<file path="src/rtl/strip_scan_pkg.sv">
// Shared types, default dimensions and sizing helpers for the strip scan sequencer.
package strip_scan_pkg;

  localparam int DEF_IMG_W      = 256;
  localparam int DEF_STRIP_ROWS = 32;
  localparam int DEF_N_STRIPS   = 8;
  localparam int DEF_PIX_W      = 8;

  localparam int ROW_PITCH = DEF_IMG_W + 2;
  localparam int LOAD_N    = ROW_PITCH * (DEF_STRIP_ROWS + 2);
  localparam int SCAN_N    = DEF_IMG_W * DEF_STRIP_ROWS;

  typedef logic [DEF_PIX_W-1:0] pix_t;

  typedef enum logic [2:0] {
    IDLE,
    CLEAR,
    LOAD,
    SCAN,
    DRAIN,
    DONE
  } state_e;

  function automatic int load_n(input int img_w, input int strip_rows);
    return (img_w + 2) * (strip_rows + 2);
  endfunction

  // Counter width that never collapses to zero bits for a count of one.
  function automatic int cw(input int n);
    return (n > 1) ? $clog2(n) : 1;
  endfunction

endpackage

</file>
<file path="src/rtl/strip_scan_ctrl_xy.sv">
// Column/row raster counter with clear, enable and a terminal flag on the last position.
module scan_xy_counter
  import strip_scan_pkg::*;
#(
  parameter int COLS = DEF_IMG_W,
  parameter int ROWS = DEF_STRIP_ROWS,
  localparam int CW  = cw(COLS),
  localparam int RW  = cw(ROWS)
) (
  input  logic          clk,
  input  logic          rst_n,
  input  logic          clr,
  input  logic          en,
  output logic [CW-1:0] col,
  output logic [RW-1:0] row,
  output logic          last
);

  localparam logic [CW-1:0] COL_MAX = CW'(COLS - 1);
  localparam logic [RW-1:0] ROW_MAX = RW'(ROWS - 1);

  logic [CW-1:0] col_q, col_d;
  logic [RW-1:0] row_q, row_d;

  always_comb begin
    col_d = col_q;
    row_d = row_q;
    if (clr) begin
      col_d = '0;
      row_d = '0;
    end else if (en) begin
      if (col_q == COL_MAX) begin
        col_d = '0;
        row_d = (row_q == ROW_MAX) ? '0 : row_q + 1'b1;
      end else begin
        col_d = col_q + 1'b1;
      end
    end
  end

  always_ff @(posedge clk or negedge rst_n) begin
    if (!rst_n) begin
      col_q <= '0;
      row_q <= '0;
    end else begin
      col_q <= col_d;
      row_q <= row_d;
    end
  end

  assign col  = col_q;
  assign row  = row_q;
  assign last = (col_q == COL_MAX) && (row_q == ROW_MAX);

endmodule

</file>
<file path="src/rtl/strip_scan_ctrl.sv">
// Strip memory sequencer: clear, load one padded strip, scan all windows, repeat per strip.
// Optional STRIP_SCAN_COORD_EN adds win_x/win_y frame coordinates of each window.
module strip_scan_ctrl
  import strip_scan_pkg::*;
#(
  parameter int IMG_W      = DEF_IMG_W,
  parameter int STRIP_ROWS = DEF_STRIP_ROWS,
  parameter int N_STRIPS   = DEF_N_STRIPS,
  parameter int PIX_W      = DEF_PIX_W
) (
  input  logic                      clk,
  input  logic                      rst_n,
  input  logic                      start,
  input  logic [PIX_W-1:0]          pix_in,
  input  logic                      pix_in_valid,
  output logic                      pix_in_ready,
  input  logic                      win_ready,
  output logic                      mem_clr_n,
  output logic                      mem_wr,
  output logic [PIX_W-1:0]          mem_pixelw,
  output logic                      mem_rd,
  output logic                      win_valid,
  output logic                      win_last,
  output logic [cw(N_STRIPS)-1:0]   strip_idx,
  output logic                      busy,
  output logic                      done
`ifdef STRIP_SCAN_COORD_EN
  ,
  output logic [cw(IMG_W)-1:0]                 win_x,
  output logic [cw(STRIP_ROWS*N_STRIPS)-1:0]   win_y
`endif
);

  localparam int LOAD_TOTAL = load_n(IMG_W, STRIP_ROWS);
  localparam int LOAD_W     = $clog2(LOAD_TOTAL + 1);
  localparam int COL_W      = cw(IMG_W);
  localparam int ROW_W      = cw(STRIP_ROWS);
  localparam int STRIP_W    = cw(N_STRIPS);
  localparam logic [LOAD_W-1:0]  LOAD_LAST  = LOAD_W'(LOAD_TOTAL - 1);
  localparam logic [STRIP_W-1:0] STRIP_LAST = STRIP_W'(N_STRIPS - 1);

  state_e               state_q, state_d;
  logic [LOAD_W-1:0]    load_cnt_q, load_cnt_d;
  logic [STRIP_W-1:0]   strip_q, strip_d;
  logic                 clr_n_q, clr_n_d;
  logic                 ready_q, ready_d;
  logic                 scan_q, scan_d;
  logic                 busy_q, busy_d;
  logic                 done_q, done_d;
  logic                 wv_q, wv_d;
  logic                 wl_q, wl_d;

  logic                 fire, rd, xy_last;
  logic [COL_W-1:0]     xy_col;
  logic [ROW_W-1:0]     xy_row;

  assign fire = ready_q & pix_in_valid;
  // Reads follow win_ready directly so a downstream stall freezes the memory in place.
  assign rd   = scan_q & win_ready;

  scan_xy_counter #(
    .COLS (IMG_W),
    .ROWS (STRIP_ROWS)
  ) u_xy (
    .clk   (clk),
    .rst_n (rst_n),
    .clr   (state_q == CLEAR),
    .en    (rd),
    .col   (xy_col),
    .row   (xy_row),
    .last  (xy_last)
  );

  always_comb begin
    state_d    = state_q;
    load_cnt_d = load_cnt_q;
    strip_d    = strip_q;
    wv_d       = rd;
    wl_d       = rd & xy_last;
    case (state_q)
      IDLE: if (start) begin
        state_d = CLEAR;
        strip_d = '0;
      end
      CLEAR: begin
        load_cnt_d = '0;
        state_d    = LOAD;
      end
      LOAD: if (fire) begin
        load_cnt_d = load_cnt_q + 1'b1;
        if (load_cnt_q == LOAD_LAST) state_d = SCAN;
      end
      SCAN: if (rd && xy_last) state_d = DRAIN;
      DRAIN: if (strip_q != STRIP_LAST) begin
        strip_d = strip_q + 1'b1;
        state_d = CLEAR;
      end else begin
        state_d = DONE;
      end
      DONE:    state_d = IDLE;
      default: state_d = IDLE;
    endcase
    clr_n_d = state_d inside {LOAD, SCAN, DRAIN};
    ready_d = (state_d == LOAD);
    scan_d  = (state_d == SCAN);
    busy_d  = (state_d != IDLE);
    done_d  = (state_d == DONE);
  end

  always_ff @(posedge clk or negedge rst_n) begin
    if (!rst_n) begin
      state_q    <= IDLE;
      load_cnt_q <= '0;
      strip_q    <= '0;
      clr_n_q    <= 1'b0;
      ready_q    <= 1'b0;
      scan_q     <= 1'b0;
      busy_q     <= 1'b0;
      done_q     <= 1'b0;
      wv_q       <= 1'b0;
      wl_q       <= 1'b0;
    end else begin
      state_q    <= state_d;
      load_cnt_q <= load_cnt_d;
      strip_q    <= strip_d;
      clr_n_q    <= clr_n_d;
      ready_q    <= ready_d;
      scan_q     <= scan_d;
      busy_q     <= busy_d;
      done_q     <= done_d;
      wv_q       <= wv_d;
      wl_q       <= wl_d;
    end
  end

  assign pix_in_ready = ready_q;
  assign mem_clr_n    = clr_n_q;
  assign mem_wr       = fire;
  assign mem_pixelw   = pix_in;
  assign mem_rd       = rd;
  assign win_valid    = wv_q;
  assign win_last     = wl_q;
  assign strip_idx    = strip_q;
  assign busy         = busy_q;
  assign done         = done_q;

`ifdef STRIP_SCAN_COORD_EN
  localparam int Y_W = cw(STRIP_ROWS * N_STRIPS);

  logic [COL_W-1:0] win_x_q, win_x_d;
  logic [Y_W-1:0]   win_y_q, win_y_d;

  always_comb begin
    win_x_d = win_x_q;
    win_y_d = win_y_q;
    if (rd) begin
      win_x_d = xy_col;
      win_y_d = Y_W'(int'(strip_q) * STRIP_ROWS + int'(xy_row));
    end
  end

  always_ff @(posedge clk or negedge rst_n) begin
    if (!rst_n) begin
      win_x_q <= '0;
      win_y_q <= '0;
    end else begin
      win_x_q <= win_x_d;
      win_y_q <= win_y_d;
    end
  end

  assign win_x = win_x_q;
  assign win_y = win_y_q;
`else
  logic unused_xy;
  assign unused_xy = ^{xy_col, xy_row};
`endif

endmodule

</file>
<file path="config.mk">
export PLATFORM = ihp-sg13g2
export DESIGN_NAME = strip_scan_ctrl
export DESIGN_NICKNAME = d
export VERILOG_FILES = /design/src/rtl/strip_scan_pkg.sv /design/src/rtl/strip_scan_ctrl_xy.sv /design/src/rtl/strip_scan_ctrl.sv
export SDC_FILE = /design/constraint.sdc
export NUM_CORES = 1
export LEC_CHECK = 0
export BUFFER_PORTS_ARGS = -buffer_cell sg13g2_buf_2
export CAP_MARGIN = 20
export CORE_AREA = 25 25 106 109
export DETAILED_ROUTE_END_ITERATION = 10
export DIE_AREA = 0 0 131 134
export GPL_ROUTABILITY_DRIVEN = 0
export PLACE_DENSITY_LB_ADDON = 0.1
export SLEW_MARGIN = 20
export SYNTH_ARGS = -nofsm -noshare
export SYNTH_HDL_FRONTEND = slang
export SYNTH_SLANG_ARGS = --single-unit
</file>
<file path="constraint.sdc">
create_clock -name clk -period 2.2 [get_ports clk]
set_clock_uncertainty 0.1 [all_clocks]
set_input_delay 0.44 -clock clk [delete_from_list [all_inputs] [get_ports clk]]
set_output_delay 0.44 -clock clk [all_outputs]
set_load 0.02 [all_outputs]
</file>
## After elaboration in Yosys (flattened, before gate mapping)

Index checks and enable logic that the tools add are counted.

| word-level totals | value |
|---|---|
| input port bits | 13 |
| memory bits (read-only) | 0 |
| bits in writable memories | 0 |
| bits in registers | 40 |
| word-level logic and storage cells | 64 |
| memories | 0 |
| output and inout bits | 19 |
| bits in latches | 0 |

| cells by class | value |
|---|---|
| magnitude comparators | 0 |
| bitwise gates (word level) | 3 |
| multiplexer cells | 18 |
| reduce and logical (&&, ||, !) cells | 12 |
| $add $sub $neg | 4 |
| equality and inequality tests | 15 |
| shift operators | 0 |
| div/mod/pow operators | 0 |
| multiply operators | 0 |

Operators by type and width:

| kind | number |
|---|---|
| $pmux W14 S2 | 1 |
| $mux W8 | 3 |
| $mux W3 | 7 |
| $mux W5 | 4 |
| $pmux W3 S5 | 1 |
| $add A14 B1 Y14 const B | 1 |
| $eq A14 B14 Y1 const B | 1 |
| $mux W14 | 1 |
| $eq A3 B2 Y1 const B | 4 |
| $eq A3 B3 Y1 const B | 3 |
| $add A8 B1 Y8 const B | 1 |
| $eq A8 B8 Y1 const B | 1 |
| $reduce_bool A2 Y1 | 4 |
| $ne A2 B2 Y1 const B | 3 |
| $pmux W3 S2 | 1 |
| $reduce_bool A3 Y1 | 2 |
| $add A5 B1 Y5 const B | 1 |
| $eq A5 B5 Y1 const B | 1 |
| $reduce_and A2 Y1 | 2 |
| $add A3 B1 Y3 const B | 1 |
| $and A1 B1 Y1 | 3 |
| $eq A3 B1 Y1 const B | 1 |
| $logic_not A3 Y1 | 1 |
| $ne A3 B3 Y1 const B | 1 |
| other kinds (2) | 3 |

## Longest topological paths before layout

| logic depth | value |
|---|---|
| depth after elaboration | 7 |
| depth in mapped cells | 7 |

## Modules after synthesis

From an unflattened synthesis, not the netlist that was laid out.

| second synthesis, totals | value |
|---|---|
| cells, all modules | 234 |
| area, all modules | 3,835.6 um^2 |

By module, submodules not included:

| module | seq. area each (um^2) | times used | cells an instance | area each (um^2) |
|---|---|---|---|---|
| strip_scan_ctrl | 1,322.7 | 1 | 160 | 2,594.5 |
| scan_xy_counter | 636.9 | 1 | 74 | 1,241.0 |

## Least setup slack after synthesis

No wires, ideal clock.

| timing | value |
|---|---|
| path type | in2reg |
| start | input port pix_in_valid |
| end | register load_cnt_q[13] |
| setup time | 118 ps |
| cell stages on the path | 5 |
| arrival | 1,079 ps |
| setup slack | 904 ps |
| buffers on the path | 1 |
| data required time | 1,982 ps |
| path through | and3_1 > and4_1 > buf_8 > nand4_1 > mux2_1 |

| between the ends | value |
|---|---|
| word-level cells in the longest chain between the ends | 3 |

Ends and longest elaborated chain:

| what | RTL line | RTL |
|---|---|---|
| from (decl) | strip_scan_ctrl.sv:15 | `input logic pix_in_valid,` |
| $and A1 B1 Y1 | strip_scan_ctrl.sv:57 | `assign fire = ready_q & pix_in_valid;` |
| $ne A2 B2 Y1 (no line) | n/a |  |
| $reduce_and A2 Y1 (no line) | n/a |  |
| to (signal assigned) | strip_scan_ctrl.sv:124 | `load_cnt_q <= load_cnt_d;` |
| to (decl) | strip_scan_ctrl.sv:43 | `logic [LOAD_W-1:0] load_cnt_q, load_cnt_d;` |

Every way passes these cells.
A chain may end at the register's enable or synchronous reset.

## Worst setup path after layout

| timing | value |
|---|---|
| start | register u_xy.col_q[1] (netlist: u_xy.col[1]) |
| end | register state_q[0] |

| between the ends | value |
|---|---|
| word-level cells in the longest chain between the ends | 5 |

Ends and longest elaborated chain:

| what | RTL line | RTL |
|---|---|---|
| from (decl) | strip_scan_ctrl_xy.sv:22 | `logic [CW-1:0] col_q, col_d;` |
| from (signal assigned) | strip_scan_ctrl_xy.sv:46 | `col_q <= col_d;` |
| $eq A8 B8 Y1 | strip_scan_ctrl_xy.sv:53 | `assign last = (col_q == COL_MAX) && (row_q == ROW_MAX);` |
| $logic_and A1 B1 Y1 | strip_scan_ctrl_xy.sv:53 |  |
| $logic_and A1 B1 Y1 | strip_scan_ctrl.sv:93 | `SCAN: if (rd && xy_last) state_d = DRAIN;` |
| $mux W3 | strip_scan_ctrl.sv:93 |  |
| $pmux W3 S5 | strip_scan_ctrl.sv:80 | `case (state_q)` |
| named net state_d[0] | strip_scan_ctrl.sv:42 | `state_e state_q, state_d;` |
| to (signal assigned) | strip_scan_ctrl.sv:123 | `state_q <= state_d;` |
| to (decl) | strip_scan_ctrl.sv:42 |  |

The timed path passes the listed nets, and every way through them passes these cells.

==> results by group <==
Synth
  – Syn Nets: 241
  – Post-synthesis sequential area ratio: 51.3%
  – Synth top area cells: dfrbpq_1, nor2_1, nand4_1
  – Synth area leader: dfrbpq_1
  – Main synth FF type: dfrbpq_1
  – Post-synth top area share: 51.3%
  – Syn. warnings: 1
  – Synth cell count leaders: dfrbpq_1, nor2_1, a21oi_1
  – Syn Inst Count: 228
  – Syn avg cell area: 16.7 µm²
  – Synth cell types: 31
  – Seq cells post-synth: 40
  – Post-synth design cell area: 0.00382 mm²
  – Count leader, synth: dfrbpq_1

Critical path
  – Critical Path AT: 1410 ps
  – CP startpoint kind: flip-flop
  – FF-to-FF path depth: 4
  – Worst reg2reg startpoint: u_xy.col[1]$_DFFE_PN0P_
  – Buf/Inv on CP: 0
  – R2R setup slack: 780 ps
  – Max FO, Critical Path: 8
  – CP Launch Point: u_xy.col[1]$_DFFE_PN0P_
  – CP endpoint kind: flip-flop
  – Worst reg2reg path endpoint: state_q[0]$_DFF_PN0_
  – Largest stage delay, worst path: 400 ps
  – Critical Path RT: 2200 ps
  – CP max stage cell: nand4_1
  – Crit path max-delay family: simple AND/OR/NAND/NOR gates
  – WS Path Type: flip-flop to flip-flop
  – Critical-path cell list: nand4_1, nor4_2, nand3b_1, nand3_1

Power
  – Internal power: 1400 µW
  – Sequential power share: 68.4%
  – Clk pwr share: 17.2%
  – Net Switching: 385 µW
  – Sw frac: 21.6%
  – Standby leakage power: 0.163 µW
  – Peak supply drop: 0.00372 V
  – Total chip power: 1780 µW
  – Gate power share: 14.4%
  – PwrDens: 450 mW/mm²

Drt
  – DRC Markers: 0
  – Post-route ant nets: 0
  – DR WL/cell: 24.8 µm
  – First-pass DRT Iterations: 4
  – Drt total wl: 6060 µm
  – DR iter-0 viols: 115
  – Via count: 1628
  – Via density: 6.67

STA
  – RSZ-0062 raised after global routing: false
  – Final Cycle Share: 64.3%
  – Max_slew headroom: 83.3%
  – Min Tclk post-route: 1420 ps
  – Final Max Tran Viols: 0
  – Max-fanout violation count: 0
  – Min Hold Slack: 229 ps
  – Final hold viol count: 0
  – Achievable Freq: 707 MHz
  – Endpoints failing setup: 0
  – Setup TNS: 0 ps
  – Slew @ Worst Pin: 420 ps
  – Final WS setup: 785 ps

Place
  – DP HPWL: 4590 µm
  – Port bufs: 15
  – Place WS: 552 ps

Clock tree
  – CTS resizes: 0
  – CTS H-tree depth: 3
  – CTS Buf Count: 9
  – Setup bufs post-CTS: 0
  – CTS tree: built
  – Clock root buffer: buf_4
  – TritonCTS Sinks: 40
  – Clock slew at reported path FFs: 40 ps
  – Clock Latency Late Sink: 230 ps
  – Hold-fix buffers, CTS: 0
  – CTS max path bufs: 2

Worst hold path
  – Hold Path Sink: u_xy.row[4]$_DFFE_PN0P_
  – Hold Startpoint: u_xy.row[4]$_DFFE_PN0P_
  – Min-Delay Path Class: flip-flop to flip-flop
  – Worst hold stages: 2

GRT
  – Number of global-route vias before repair: 1611
  – GRT Total Usage: 5.03%
  – Antenna violations before repair: 0
  – Largest net degree at the start of global routing: 9
  – First-pass GRT wire length: 9940 µm
  – Total grt overflow: 0

Cells and area
  – Post-layout utilization of the core: 62.2%
  – Area delta synth->final: 3.71%
  – Layout cell share with drive strength beyond 1: 12.3%
  – Final net count: 259
  – Diodes inserted: 0
  – FILL cells: 349

Floorplan
  – # rows: 21
  – Core region area: 0.00636 mm²
  – Chip height: 134 µm
  – Starting Density: 60.0%
  – Chip width: 131 µm
  – I/O pin cnt: 32
  – # Taps: 0
  – Die ar.: 0.0176 mm²

Outcome
  – Status: finished clean

Run
  – Maxcap violations: 0
-- layer usage --
layer / GRT usage [%] / part of all wire [%] / wire, µm / vias up
Metal5: 0 / 0 / 0 / -
Metal4: 0.0264 / 2.7 / 162 / 0
Metal3: 7.28 / 42 / 2530 / 44
Metal2: 13.6 / 55 / 3360 / 739
Metal1: - / - / - / 845
-- sequential cells by signal, summed over array words and instances (netlist names) --
register	count
scan_q	1
load_cnt_q	14
u_xy.col	8
busy	1
state_q	3
u_xy.row	5
done	1
pix_in_ready	1
strip_idx	3
mem_clr_n	1
win_last	1
win_valid	1
-- area by class of cell --
cell class	count	area, µm²	share of cell area, %
inverters	14	76.2	1.92
multi-input cells	154	1570	39.6
flip-flops and latches	40	1960	49.5
repair buffers	27	223	5.64
clock buffers	9	131	3.30
-- stage by stage --
stage               cell area, µm²  std cells
floorplan                     3820        228
global placement              3830        235
detailed placement            3830        235
CTS                           3960        244
global route                  3960        244
finish                        3960        244
-- tightest hold or removal path, delay by kind of cell (launching register included) --
family / cells / cell delay, ps
XOR/XNOR: 1 / 80
flip-flops: 1 / 190
AND/OR/NAND/NOR: 1 / 30
-- kinds of logic (layout without fill, tap and decap cells) --
family	after synthesis	in the layout	share of synthesized area (%)
XOR/XNOR	13	13	4.94
AO/OA/AOI/OAI	33	33	8.12
multiplexers	4	4	2.00
AND/OR/NAND/NOR	104	104	26.0
flip-flops	40	40	51.3
buffers and inverters	34	50	7.56
-- layout by cell type, fill, tap and decap left out, drive strengths merged --
cell and n:
nand2 9, inv 14, a21oi 16, nor4 8, and2 7, nand2b 6, and3 8, and4 4
nor2b 5, nand4 14, mux2 4, dfrbpq 40, nor2 25, a21o 1, buf 36, o21ai 12
nand3 10, xnor2 9, nor3 5, nand3b 1, a22oi 4, or2 2, xor2 4
-- how the worst max path moves through the flow --
stage,to,slack (ps),cells after the start
floorplan,load_cnt_q[13]$_DFFE_PN0P_,900,5
global placement,state_q[0]$_DFF_PN0_,640,5
detailed placement,state_q[0]$_DFF_PN0_,550,5
CTS,state_q[0]$_DFF_PN0_,800,4
global route,state_q[0]$_DFF_PN0_,690,4
finish,state_q[0]$_DFF_PN0_,780,4
-- power groups by stage --
| stage | Sequential [µW] | Combinational, µW | Clock [µW] |
|---|---|---|---|
| CTS | 1220 | 257 | 319 |
| finish | 1220 | 257 | 306 |
| detailed placement | 1230 | 255 | 0 |
| global route | 1230 | 290 | 346 |
| floorplan | 1210 | 207 | 0 |
| global placement | 1220 | 245 | 0 |
Power figures use the tool's default switching activity.
